--- src/rtl/fifo_read_arbiter.sv ---
`default_nettype none
// ============================================================================
//  Module      : fifo_read_arbiter
//  Description : Round-robin read scheduler. Drains PORT_COUNT FIFO read
//                sides into a single egress stream. One port is granted at a
//                time. A grant lasts for one whole packet, or for at most
//                MAX_BURST_WORDS words, and then arbitration runs again.
//                Egress is registered through a 2-entry skid buffer.
//  Ports       : clock, reset_n            - clock, async active-low reset
//                fifo_empty                - per-port empty flags
//                fifo_read_data            - packed per-port head words
//                fifo_read_data_valid      - per-port head-word-valid flags
//                fifo_read_enable          - per-port pop strobes (one-hot0)
//                out_data/out_port         - egress word and its source port
//                out_valid/out_ready       - egress handshake
//                busy                      - grant in progress
//                burst_truncated           - grant ended on the burst limit
//                                            without end-of-packet
//  Revision    : 1.0 - initial release
// ============================================================================
module fifo_read_arbiter #(
    parameter int PORT_COUNT      = 4,
    parameter int DATA_WIDTH      = 16,
    parameter int LAST_BIT        = 15,
    parameter int MAX_BURST_WORDS = 256
) (
    input  logic                             clock,
    input  logic                             reset_n,
    input  logic [PORT_COUNT-1:0]            fifo_empty,
    input  logic [PORT_COUNT*DATA_WIDTH-1:0] fifo_read_data,
    input  logic [PORT_COUNT-1:0]            fifo_read_data_valid,
    output logic [PORT_COUNT-1:0]            fifo_read_enable,
    output logic [DATA_WIDTH-1:0]            out_data,
    output logic [$clog2(PORT_COUNT)-1:0]    out_port,
    output logic                             out_valid,
    input  logic                             out_ready,
    output logic                             busy,
    output logic                             burst_truncated
);

    localparam int c_port_w = $clog2(PORT_COUNT);
    localparam int c_cnt_w  = $clog2(MAX_BURST_WORDS + 1);
    localparam logic [c_cnt_w-1:0] c_max_burst = c_cnt_w'(MAX_BURST_WORDS);

    typedef enum logic [1:0] {
        ST_IDLE     = 2'd0,
        ST_TRANSFER = 2'd1,
        ST_RELEASE  = 2'd2
    } state_t;

    state_t                r_state;
    state_t                w_state_next;
    logic [c_port_w-1:0]   r_grant;
    logic [c_port_w-1:0]   r_last_grant;
    logic [c_cnt_w-1:0]    r_word_count;
    logic                  r_trunc;

    // Skid buffer storage: two entries addressed by a 1-bit head pointer.
    logic [DATA_WIDTH-1:0] r_skid_data [2];
    logic [c_port_w-1:0]   r_skid_port [2];
    logic                  r_skid_head;
    logic [1:0]            r_skid_count;

    logic [DATA_WIDTH-1:0] w_sel_data;
    logic                  w_can_accept;
    logic                  w_consume;
    logic                  w_is_last;
    logic                  w_at_limit;
    logic                  w_found;
    logic [c_port_w-1:0]   w_pick;
    logic [c_port_w-1:0]   w_idx;
    logic                  w_push;
    logic                  w_pop;
    logic                  w_wr_ptr;

    assign w_sel_data   = fifo_read_data[r_grant*DATA_WIDTH +: DATA_WIDTH];
    assign w_can_accept = (r_skid_count != 2'd2);
    assign w_consume    = (r_state == ST_TRANSFER) && w_can_accept
                          && fifo_read_data_valid[r_grant];
    assign w_is_last    = w_sel_data[LAST_BIT];
    assign w_at_limit   = ((r_word_count + c_cnt_w'(1)) == c_max_burst);

    // Round-robin pick: first non-empty port strictly after the last grant.
    always_comb begin
        w_found = 1'b0;
        w_pick  = '0;
        w_idx   = '0;
        for (int k = 1; k <= PORT_COUNT; k++) begin
            w_idx = c_port_w'((int'(r_last_grant) + k) % PORT_COUNT);
            if (!w_found && !fifo_empty[w_idx]) begin
                w_found = 1'b1;
                w_pick  = w_idx;
            end
        end
    end

    // Next-state and FSM-decoded outputs.
    always_comb begin
        w_state_next     = r_state;
        fifo_read_enable = '0;
        case (r_state)
            ST_IDLE: begin
                if (w_found) begin
                    w_state_next = ST_TRANSFER;
                end
            end
            ST_TRANSFER: begin
                // Popping only while the skid buffer has room means it can
                // never overflow, so no back-pressure path is needed.
                fifo_read_enable[r_grant] = w_can_accept;
                if (w_consume && (w_is_last || w_at_limit)) begin
                    w_state_next = ST_RELEASE;
                end
            end
            ST_RELEASE: begin
                w_state_next = ST_IDLE;
            end
            default: begin
                w_state_next = ST_IDLE;
            end
        endcase
    end

    assign busy            = (r_state != ST_IDLE);
    assign burst_truncated = (r_state == ST_RELEASE) && r_trunc;

    // Control state.
    always_ff @(posedge clock or negedge reset_n) begin
        if (!reset_n) begin
            r_state      <= ST_IDLE;
            r_grant      <= '0;
            r_last_grant <= c_port_w'(PORT_COUNT - 1);
            r_word_count <= '0;
            r_trunc      <= 1'b0;
        end else begin
            r_state <= w_state_next;
            if (r_state == ST_IDLE && w_found) begin
                r_grant      <= w_pick;
                r_word_count <= '0;
                r_trunc      <= 1'b0;
            end
            if (w_consume) begin
                r_word_count <= r_word_count + c_cnt_w'(1);
                // Truncation is only flagged if the limit, not the
                // end-of-packet marker, ended the grant.
                if (w_is_last || w_at_limit) begin
                    r_trunc <= w_at_limit && !w_is_last;
                end
            end
            if (r_state == ST_RELEASE) begin
                r_last_grant <= r_grant;
            end
        end
    end

    // Skid buffer.
    assign w_push   = w_consume;
    assign w_pop    = (r_skid_count != 2'd0) && out_ready;
    // With one entry held, the new word goes into the slot after the head.
    assign w_wr_ptr = r_skid_head ^ (r_skid_count == 2'd1);

    always_ff @(posedge clock or negedge reset_n) begin
        if (!reset_n) begin
            for (int e = 0; e < 2; e++) begin
                r_skid_data[e] <= '0;
                r_skid_port[e] <= '0;
            end
            r_skid_head  <= 1'b0;
            r_skid_count <= 2'd0;
        end else begin
            if (w_push) begin
                r_skid_data[w_wr_ptr] <= w_sel_data;
                r_skid_port[w_wr_ptr] <= r_grant;
            end
            if (w_pop) begin
                r_skid_head <= ~r_skid_head;
            end
            case ({w_push, w_pop})
                2'b10:   r_skid_count <= r_skid_count + 2'd1;
                2'b01:   r_skid_count <= r_skid_count - 2'd1;
                default: r_skid_count <= r_skid_count;
            endcase
        end
    end

    assign out_valid = (r_skid_count != 2'd0);
    assign out_data  = r_skid_data[r_skid_head];
    assign out_port  = r_skid_port[r_skid_head];

endmodule
`default_nettype wire

--- config.mk ---
export PLATFORM = ihp-sg13g2
export DESIGN_NAME = fifo_read_arbiter
export DESIGN_NICKNAME = d
export VERILOG_FILES = /design/src/rtl/fifo_read_arbiter.sv
export SDC_FILE = /design/constraint.sdc
export NUM_CORES = 1
export LEC_CHECK = 0
export BUFFER_PORTS_ARGS = -buffer_cell sg13g2_buf_2
export CAP_MARGIN = 20
export CORE_MARGIN = 20
export CORE_UTILIZATION = 40
export DETAILED_ROUTE_END_ITERATION = 10
export MAX_ROUTING_LAYER = Metal4
export PLACE_DENSITY = 0.66
export REMOVE_ABC_BUFFERS = 1
export SETUP_SLACK_MARGIN = 0.05
export SYNTH_ARGS = -nofsm -noshare
export SYNTH_HDL_FRONTEND = slang
export SYNTH_SLANG_ARGS = --single-unit
--- constraint.sdc ---
create_clock -name clock -period 1.2 [get_ports clock]
set_input_delay 0.06 -clock clock [delete_from_list [all_inputs] [get_ports clock]]
set_output_delay 0.06 -clock clock [all_outputs]
set_load 0.05 [all_outputs]
==> parameters.txt, run 1 <==
Parameter                              Value

Outcome
  Status ... finished clean

STA
  Total setup violations reported at the end of the flow ... 0
  Peak Freq ... 910 MHz
  Worst slew slack as a fraction of its limit ... 89.1%
  Hold Violations, Final ... 0
  Worst slew pin tran ... 0.274 ns
  Max-fanout violation count ... 0
  Final worst setup slack ... 0.101 ns
  Clock Skews ... 0.00625 ns
  Max-slew violation count ... 0
  Unrepaired setup endpoints after global routing ... true
  Post-layout minimum cycle time ... 1.10 ns
  Final critical-path share of the clock period ... 91.6%

Logic synthesis
  Dominant combinational cell family by area after synthesis ... multiplexers
  Area leader, netlist ... dfrbpq_1
  Cell types with the largest area share after synthesis ... dfrbpq_1 47%, mux2_1 19%, mux4_1 11%
  Leading register cell type out of synthesis ... dfrbpq_1
  Unique cell type count in the Yosys netlist ... 31
  Count of synthesis-stage warnings from yosys ... 1
  Syn Inst Count ... 247
  Share of the synthesized area in compound gates (AO/OA/AOI/OAI) ... 4.05%
  Synthesized area per cell ... 23.0 um^2
  Multiplexer area fraction after synthesis ... 30.5%
  Share of the synthesized netlist area taken by xor and xnor gates ... 1.53%
  Post-Syn Area ... 5680 um^2
  Proportion of synthesized chip area in sequential cells ... 47.4%
  Register bit count reported by yosys ... 55
  Fraction of synthesized cell area taken by the top area cell type ... 47.4%
  Simple-gate portion of the synthesized area ... 11.2%

Flow run
  # Max-Cap Violations ... 0

Route
  Router iterations before antenna repair ... 4
  Post-Route WL ... 11.1 mm
  Avg Vias per Cell ... 5.89
  Length of routed wiring on Metal2 ... 5.96 mm
  Starting DRC count in detailed routing ... 82
  Metal4 layer wire length in the routed design ... 141 um
  Routed len/inst ... 28.7 um
  Number of remaining DRC errors ... 0
  Detail Route Antenna Nets ... 0
  Routed wire length on Metal3 ... 5.04 mm
  Total via count after detailed routing ... 2286

Critical path
  Required time at the worst-slack endpoint ... 1.14 ns
  CP cell instances ... nor2b_2, and2_2, and3_1, buf_4
  Startpoint type of the worst setup path ... flip-flop
  FF-to-FF path depth ... 5
  Crit path max fanout ... 6
  Data arrival time of the worst path ... 1.04 ns
  Crit-path max cell delay ... 0.20 ns
  CP Buf/Inv Count ... 1
  Launch instance of the worst register-to-register path ... r_grant[0]
  Slowest cell on the critical path ... dfrbpq_1
  Dominant delay contributor by cell family on the critical path ... simple AND/OR/NAND/NOR gates
  Type of the worst setup path ... reg2out
  Setup slack of the worst register-to-register path ... 0.11 ns
  Worst Setup End Kind ... primary output
  Reg2Reg Capture Point ... r_skid_port[2]

GRT
  Remaining Overflow, GRT ... 0
  Antenna violations before repair ... 0
  First-pass GRT wire length ... 16.8 mm
  Tot GR Track Use ... 8.14%
  Vias in the first global route ... 2534
  Maximum number of pins on one net before global-route repair ... 9

Layout
  Final cell area excluding filler cells ... 6920 um^2
  Area Overhead vs Synth ... 21.7%
  Share of cells above drive strength 1 ... 34.0%
  Post-layout net count ... 464
  Antenna diodes ... 0

Power
  Switching share of power ... 31.8%
  Areal power density over the cells ... 1300 nW/um^2
  Worst vdd ir ... 0.0171 V
  Clock network fraction of total power ... 7.3%
  Switching power ... 2.86 mW
  Share of power burned in combinational logic ... 49.6%
  Sequential Power Share ... 43.2%
  P_int ... 6.15 mW
  Pleak ... 455 nW

Clock tree
  Hold_buf cts ... 0
  TritonCTS clock tree ... done
  Root Buffer Master ... buf_4
  Clock Path Buffers ... 2
  Worst-Skew Late Latency ... 0.23 ns
  Clock-pin slew on the worst setup and hold paths ... 0.05 ns
  Clk sinks ... 55
  # H-tree levels ... 3
  Total clock buffers created by CTS ... 9

Min path
  Type of the worst min-delay path ... in2reg
  Cell depth of the worst hold path ... 3
  Capture endpoint of the worst hold path ... r_skid_head
  Hold path startpoint ... out_ready

Placement
  Detailed placement HPWL ... 9.20 mm
  Post-placement worst setup slack ... 0.0650 ns
  Final GP Congestion ... 0.697
  Instance area at placement ... 6640 um^2
  Port Buffer Count ... 99

Floorplan
  Die Y-Extent ... 159 um
  Initial standard-cell utilization of the core ... 42.1%
  Area enclosed by the die boundary ... 25300 um^2
  Tap cells ... 0
  Top-Level Pins ... 100
  Number of standard-cell rows in the floorplan ... 30
  Standard cell core area ... 13500 um^2
  Die X ... 159 um
layout make-up:
cell class | instances | area [um^2]
fillers | 760 | 6580
flip-flops and latches | 55 | 2700
multi-input cells | 172 | 2690
repair buffers | 147 | 1370
clock buffers | 9 | 131
inverters | 4 | 21.8
clock inverters | 1 | 5.44
placed cells by master, fill, tap and decap left out:
| cell | instances |
|---|---|
| a21o_1 | 6 |
| a21oi_1 | 3 |
| a221oi_1 | 3 |
| a22oi_1 | 1 |
| and2_1 | 3 |
| and2_2 | 1 |
| and3_1 | 4 |
| and4_1 | 2 |
| buf_1 | 31 |
| buf_2 | 104 |
| buf_4 | 18 |
| buf_8 | 3 |
| dfrbpq_1 | 53 |
| dfrbpq_2 | 2 |
| inv_1 | 5 |
| mux2_1 | 60 |
| mux4_1 | 17 |
| nand2_1 | 11 |
| nand2_2 | 1 |
| nand2b_1 | 11 |
| nand3_1 | 14 |
| nand3b_1 | 2 |
| nand4_1 | 3 |
| nor2_1 | 3 |
| nor2_2 | 2 |
| nor2b_1 | 3 |
| nor2b_2 | 1 |
| nor3_1 | 5 |
| o21ai_1 | 8 |
| or2_1 | 2 |
| xnor2_1 | 2 |
| xor2_1 | 4 |
sequential cells by signal (all words and copies together) (netlist names):
register,count
r_last_grant,2
r_state,2
r_skid_data,32
r_skid_count,2
r_trunc,1
r_word_count,9
r_grant,2
r_skid_port,4
r_skid_head,1
cells in the mapped netlist, types with 2 or more instances:
library cell	instances
nand2_1	11
buf_4	2
nor2b_1	3
nor2_1	3
a21oi_1	3
buf_16	2
or2_1	2
o21ai_1	8
and4_1	2
mux2_1	60
nor2_2	2
buf_1	6
a221oi_1	3
buf_2	2
nand4_1	3
mux4_1	17
nor3_1	5
nand3b_1	2
xnor2_1	2
and3_1	4
buf_8	4
nand2b_1	11
and2_1	4
nand3_1	14
inv_1	4
a21o_1	6
dfrbpq_1	55
xor2_1	4
routing by layer:
metal   GRT usage, %  part of all wire, %  vias up
Metal5             -                    0        -
Metal4             0                  1.3        0
Metal3          9.69                   45       25
Metal2          14.2                   54     1004
Metal1             -                    -     1257
worst reg2reg max path, stage by stage (launching register included):
cell	delay, ns
dfrbpq_1	0.20
mux4_1	0.26
nand2_2	0.10
nor2_2	0.13
buf_8	0.13
mux2_1	0.16
metrics by stage:
stage               util [%]  setup TNS, ns  cells  hold WS, ns  total power [mW]
global route            51.3              0    388       0.0275              9.47
floorplan                  -         -23.16    231        0.157              7.09
CTS                     50.3              0    381       0.0285              8.95
finish                  51.3              0    388       0.0388              9.01
detailed placement      49.2              0    369        0.286              8.27
global placement        49.2              0    369        0.283              8.22
what timing repair did:
item,in CTS,in global routing
endpoints found under the setup margin,13,55
pin swaps,0,4
resized for setup,4,20
setup buffers,2,7
cells by family (layout without fill, tap and decap cells):
| group | after synthesis | after routing |
|---|---|---|
| muxes | 77 | 77 |
| DFF | 55 | 55 |
| buffers and inverters | 20 | 161 |
| and+or+nand+nor | 68 | 68 |
| xor gates and xnor gates | 6 | 6 |
| AOI/OAI and AO/OA | 21 | 21 |
worst max-delay path by stage:
stage	cells past startpoint	slack, ns	endpoint	start
2_1_floorplan	4	-0.52	r_skid_port[1]	r_grant[1]
3_3_place_gp	5	0.11	r_skid_data[0]	r_grant[0]
3_5_place_dp	5	0.07	r_skid_data[2]	r_grant[0]
4_1_cts	5	0.03	fifo_read_enable[1]	r_grant[0]
5_1_grt	5	0.02	fifo_read_enable[0]	r_skid_count[0]
6_report	4	0.10	fifo_read_enable[3]	r_state[0]
power groups by stage:
| stage | sequential, mW | combinational [mW] | clock, mW |
|---|---|---|---|
| 2_1_floorplan | 4.03 | 3.06 | 0 |
| 3_3_place_gp | 3.91 | 4.31 | 0 |
| 3_5_place_dp | 3.93 | 4.34 | 0 |
| 4_1_cts | 3.89 | 4.38 | 0.677 |
| 5_1_grt | 3.96 | 4.77 | 0.735 |
| 6_report | 3.89 | 4.47 | 0.654 |
(Power assumes the default switching activity.)
==> run 2: changes to the inputs <==
Settings changed: MAX_ROUTING_LAYER Metal4 to unset.
==> run 2 against run 1 <==
Against the previous run: critical path depth unchanged; first-iteration DRC count up 6.1%; global-route usage down 2.3 points; utilization about the same; non-clock buffer count up 1; clock power about the same.
==> parameters.txt, run 2 (synthesized netlist as in run 1, its figures left out) <==
Parameter                              Value

STA
  Worst slew slack as a fraction of its limit ... 89.0%
  Total setup violations reported at the end of the flow ... 0
  Worst hold slack ... 0.0452 ns
  Peak Freq ... 908 MHz
  Clock Skews ... 0.00558 ns
  Final critical-path share of the clock period ... 91.8%
  Max-slew violation count ... 0
  Unrepaired setup endpoints after global routing ... true
  Total Neg Setup Slack ... 0 ns
  Hold Violations, Final ... 0
  Worst slew pin tran ... 0.275 ns
  Max-fanout violation count ... 0
  Post-layout minimum cycle time ... 1.10 ns
  Final worst setup slack ... 0.0987 ns

Clock tree
  Worst-Skew Late Latency ... 0.23 ns
  Clock-pin slew on the worst setup and hold paths ... 0.05 ns
  # H-tree levels ... 3
  Clock Path Buffers ... 2
  Total clock buffers created by CTS ... 9
  Clk sinks ... 55
  Hold_buf cts ... 0
  TritonCTS clock tree ... done
  Root Buffer Master ... buf_4

GRT
  Metal3 track utilization from global routing ... 9.71%
  Global routing usage on Metal2 ... 14.3%
  Antenna violations before repair ... 0
  Vias in the first global route ... 2526
  Maximum number of pins on one net before global-route repair ... 9
  Tot GR Track Use ... 5.87%
  GRT busiest layer ... Metal2
  Remaining Overflow, GRT ... 0
  GRT Metal4 Usage ... 0%
  First-pass GRT wire length ... 16.9 mm

Floorplan
  Initial standard-cell utilization of the core ... 42.1%
  Standard cell core area ... 13500 um^2
  Area enclosed by the die boundary ... 25300 um^2
  Die X ... 159 um
  Number of standard-cell rows in the floorplan ... 30
  Die Y-Extent ... 159 um
  Top-Level Pins ... 100
  Tap cells ... 0

Layout
  Combined flip-flop and latch cell area ... 2700 um^2
  Number of flip-flops in the largest register ... 32
  Biggest regs ... r_skid_data x32, r_word_count x9, r_skid_port x4
  Utilization after layout ... 51.2%
  Post-layout net count ... 465
  Commonest cells after routing, fill and taps aside ... 104 x buf_2, 60 x mux2_1, 53 x dfrbpq_1, 32 x buf_1, 19 x buf_4
  Commonest non-fill, non-tap cell in the layout ... buf_2
  Fillcell total ... 760
  Antenna diodes ... 0
  Final cell area excluding filler cells ... 6920 um^2
  Area Overhead vs Synth ... 21.7%
  Share of cells above drive strength 1 ... 33.9%
  Area of the multi-input gates ... 2690 um^2
  Register with the highest flop count ... r_skid_data

Min path
  Capture endpoint of the worst hold path ... r_skid_head
  Type of the worst min-delay path ... in2reg
  Hold path startpoint ... out_ready
  Cell depth of the worst hold path ... 3

Route
  Starting DRC count in detailed routing ... 87
  Number of remaining DRC errors ... 0
  Detail Route Antenna Nets ... 0
  Total via count after detailed routing ... 2286
  Routed len/inst ... 28.7 um
  Post-Route WL ... 11.2 mm
  Router iterations before antenna repair ... 4
  Avg Vias per Cell ... 5.88

Critical path
  Slowest cell on the critical path ... dfrbpq_1
  Required time at the worst-slack endpoint ... 1.14 ns
  Startpoint type of the worst setup path ... flip-flop
  FF-to-FF path depth ... 5
  Data arrival time of the worst path ... 1.04 ns
  Launch instance of the worst register-to-register path ... r_grant[0]
  Crit-path max cell delay ... 0.20 ns
  CP cell instances ... nor2b_2, and2_2, and3_1, buf_4
  Setup slack of the worst register-to-register path ... 0.11 ns
  Worst Setup End Kind ... primary output
  Crit path max fanout ... 6
  Reg2Reg Capture Point ... r_skid_port[2]
  Type of the worst setup path ... reg2out

Flow run
  # Max-Cap Violations ... 0

Power
  Areal power density over the cells ... 1300 nW/um^2
  Worst vdd ir ... 0.0172 V
  Pleak ... 455 nW

Placement
  Port Buffer Count ... 99
  Post-placement worst setup slack ... 0.0650 ns
  Final GP Congestion ... 0.573
  Detailed placement HPWL ... 9.20 mm
  Instance area at placement ... 6640 um^2

Outcome
  Status ... finished clean
-- run 2: power breakdown --
part	total [mW]	switching [mW]	internal, mW
clock network	0.653	0.374	0.279
logic	4.47	2.18	2.28
registers	3.89	0.308	3.58
total	9.01	2.86	6.14
-- run 2: cell type report --
cell class                      instances  area share, %
Multi-Input combinational cell        172           38.9
Clock inverter                          1         0.0787
Inverter                                4          0.315
Timing Repair Buffer                  148           19.8
Clock buffer                            9           1.89
Sequential cell                        55           39.0
-- run 2: worst max path at each step --
stage | start | end
global route | r_state[0] | fifo_read_enable[2]
detailed placement | r_grant[0] | r_skid_data[2]
floorplan | r_grant[1] | r_skid_port[1]
global placement | r_grant[0] | r_skid_data[0]
CTS | r_grant[0] | fifo_read_enable[1]
finish | r_state[0] | fifo_read_enable[2]
-- run 2: worst max-delay path: cells and delay by family (launching register included) --
family	cells	cell delay [ns]
buffers and inverters	1	0.13
DFF	1	0.20
and+or+nand+nor	3	0.48
-- run 2: repair_timing --
action / CTS / global route
pin swaps: 0 / 3
setup buffers: 2 / 8
hold endpoints to repair: 0 / 0
endpoints found under the setup margin: 13 / 55
gates resized for setup: 4 / 19
-- run 2: routing by layer --
layer   wire length, um  vias to the layer above
Metal2             6010                     1003
Metal1                -                     1259
Metal3             5030                       24
Metal5                0                        -
Metal4              122                        0
-- run 2: through the flow --
stage,power (mW),instances
2_1_floorplan,7.09,231
3_3_place_gp,8.22,369
3_5_place_dp,8.27,369
4_1_cts,8.95,381
5_1_grt,9.47,389
6_report,9.01,389
==> run 3: changes to the inputs <==
Settings changed: ABC_AREA set to 1, PLACE_DENSITY 0.66 to 0.73.
==> run 3 against run 2 <==
Against the previous run: power grew 3.2%; sequential cell count is the same; worst hold slack gained 0.015 ns; non-clock buffer count grew 25; largest power group unchanged; highest routed layer unchanged.
==> parameters.txt, run 3 <==
Parameter                              Value

Logic synthesis
  Cell types with the largest area share after synthesis ... dfrbpq_1 47%, nand2_1 15%, a22oi_1 6.5%
  Fraction of synthesized cell area taken by the top area cell type ... 47.5%
  Post-Syn Area ... 5680 um^2
  Count of synthesis-stage warnings from yosys ... 1
  Area leader, netlist ... dfrbpq_1
  Syn Inst Count ... 423
  Top post-synthesis cells by count ... 114 x nand2_1, 55 x dfrbpq_1, 55 x inv_1, 38 x o21ai_1, 35 x nor2_1
  Synthesized area per cell ... 13.4 um^2
  Leading register cell type out of synthesis ... dfrbpq_1
  Register bit count reported by yosys ... 55
  Unique cell type count in the Yosys netlist ... 21
  Top-count cell post-synth ... nand2_1
  Proportion of synthesized chip area in sequential cells ... 47.5%

Route
  Total via count after detailed routing ... 3254
  Routed len/inst ... 23.3 um
  Avg Vias per Cell ... 5.53
  Starting DRC count in detailed routing ... 140
  Number of remaining DRC errors ... 0
  Router iterations before antenna repair ... 4
  Post-Route WL ... 13.7 mm
  Detail Route Antenna Nets ... 0

Placement
  Instance area at placement ... 6920 um^2
  Number of cells in the design after placement ... 561
  Detailed placement HPWL ... 11.0 mm
  Port Buffer Count ... 99
  Final GP Congestion ... 0.581
  Post-placement worst setup slack ... -0.0120 ns

Floorplan
  Die Y-Extent ... 159 um
  Die X ... 159 um
  Area enclosed by the die boundary ... 25300 um^2
  Top-Level Pins ... 100
  Tap cells ... 0
  Initial standard-cell utilization of the core ... 42.2%
  Standard cell core area ... 13400 um^2
  Number of standard-cell rows in the floorplan ... 30

Layout
  Post-layout net count ... 664
  Area of the multi-input gates ... 2630 um^2
  Number of flip-flops in the largest register ... 32
  Share of cells above drive strength 1 ... 32.8%
  Biggest regs ... r_skid_data x32, r_word_count x9, r_skid_port x4
  Final cell area excluding filler cells ... 7600 um^2
  Utilization after layout ... 56.5%
  Combined flip-flop and latch cell area ... 2700 um^2
  Register with the highest flop count ... r_skid_data
  Area Overhead vs Synth ... 33.8%
  Fillcell total ... 784
  Commonest cells after routing, fill and taps aside ... 108 x buf_2, 93 x nand2_1, 52 x inv_1, 50 x dfrbpq_1, 38 x o21ai_1
  Antenna diodes ... 0
  Commonest non-fill, non-tap cell in the layout ... buf_2
  Filler-free cell count of the finished design ... 588

STA
  Final worst setup slack ... 0.0783 ns
  Peak Freq ... 891 MHz
  Hold Violations, Final ... 0
  Max-slew violation count ... 0
  Post-layout minimum cycle time ... 1.12 ns
  Unrepaired setup endpoints after global routing ... true
  Worst slew slack as a fraction of its limit ... 90.3%
  Total Neg Setup Slack ... 0 ns
  Max-fanout violation count ... 0
  Final critical-path share of the clock period ... 93.5%
  Worst hold slack ... 0.0600 ns
  Clock Skews ... 0.00656 ns
  Total setup violations reported at the end of the flow ... 0
  Worst slew pin tran ... 0.243 ns

Critical path
  Setup crit start ... r_last_grant[0]
  Setup slack of the worst register-to-register path ... 0.08 ns
  Type of the worst setup path ... reg2reg
  Startpoint type of the worst setup path ... flip-flop
  Data arrival time of the worst path ... 1.24 ns
  Crit path max fanout ... 6
  Required time at the worst-slack endpoint ... 1.32 ns
  Worst Setup End Kind ... flip-flop
  Launch instance of the worst register-to-register path ... r_last_grant[0]

Flow run
  # Max-Cap Violations ... 0

Clock tree
  Clock-pin slew on the worst setup and hold paths ... 0.05 ns
  Worst-Skew Late Latency ... 0.24 ns
  # H-tree levels ... 3
  Total clock buffers created by CTS ... 9
  Root Buffer Master ... buf_4
  Clk sinks ... 55
  TritonCTS clock tree ... done
  Clock Path Buffers ... 2
  Hold_buf cts ... 0

GRT
  First-pass GRT wire length ... 20.9 mm
  Remaining Overflow, GRT ... 0
  Tot GR Track Use ... 7.10%
  Vias in the first global route ... 3297
  Maximum number of pins on one net before global-route repair ... 9
  Antenna violations before repair ... 0

Power
  Worst vdd ir ... 0.0154 V
  Pleak ... 408 nW
  Areal power density over the cells ... 1220 nW/um^2
  Tot Pwr ... 9.30 mW

Min path
  Type of the worst min-delay path ... in2async

Outcome
  Status ... finished clean
==> run 3: changes by cell type in the layout (fill, tap and decap cells not counted), sizes merged, moves of 17 or more <==
cell,change
nand2,+104
mux2,-58
inv,+53
nor2,+34
a22oi,+33
o21ai,+30
buf,+25
a21oi,+21
mux4,-17
==> run 3: power by group <==
group | internal (mW) | total (mW) | switching (mW)
Combinational | 1.93 | 4.87 | 2.94
Sequential | 3.51 | 3.76 | 0.251
Clock | 0.279 | 0.664 | 0.385
Total | 5.72 | 9.30 | 3.58
==> run 3: final timing paths <==
path / to / cells past startpoint
setup reg to reg: r_trunc / 10
max in group asynchronous: r_word_count[7] / 3
hold reg to reg: r_skid_data[29] / 2
min in group clock: r_skid_head / 3
hold / removal: r_skid_data[8] / 1
setup / recovery: r_trunc / 10
==> run 3: cells by family after synthesis <==
family	Yosys count	synth area share (%)
AND/OR/NAND/NOR	190	26.0
XOR/XNOR	5	1.28
multiplexers	2	0.639
flip-flops	55	47.5
AO/OA/AOI/OAI	96	16.4
buffers and inverters	75	8.22
==> run 3: layer usage <==
layer	vias up	GRT usage, %	routed length [um]
Metal3	78	10.8	5640
Metal1	1748	-	-
Metal5	-	0	0
Metal4	0	0	446
Metal2	1428	18.5	7600
==> run 3: repair_timing <==
action                                  in CTS  in global routing
endpoints found under the setup margin      52                 63
endpoints found under the hold margin        0                  0
pin swaps                                    0                 10
setup buffers                                0                 17
gates resized for setup                     16                 75
==> run 3: final cells by class <==
cell class,instances,area share (%)
flip-flops and latches,55,35.6
multi-input cells,293,34.6
repair buffers,173,23.7
inverters,57,4.28
clock buffers,9,1.72
clock inverters,1,0.0717
==> run 3: worst max-delay path: stages, from the launching register on <==
cell      delay [ns]
dfrbpq_2        0.21
buf_8           0.08
xor2_1          0.12
nand2_1         0.08
nand2_2         0.06
nor2_1          0.09
nand2_2         0.07
nand2_2         0.08
buf_2           0.10
nand2_1         0.05
a21oi_1         0.06
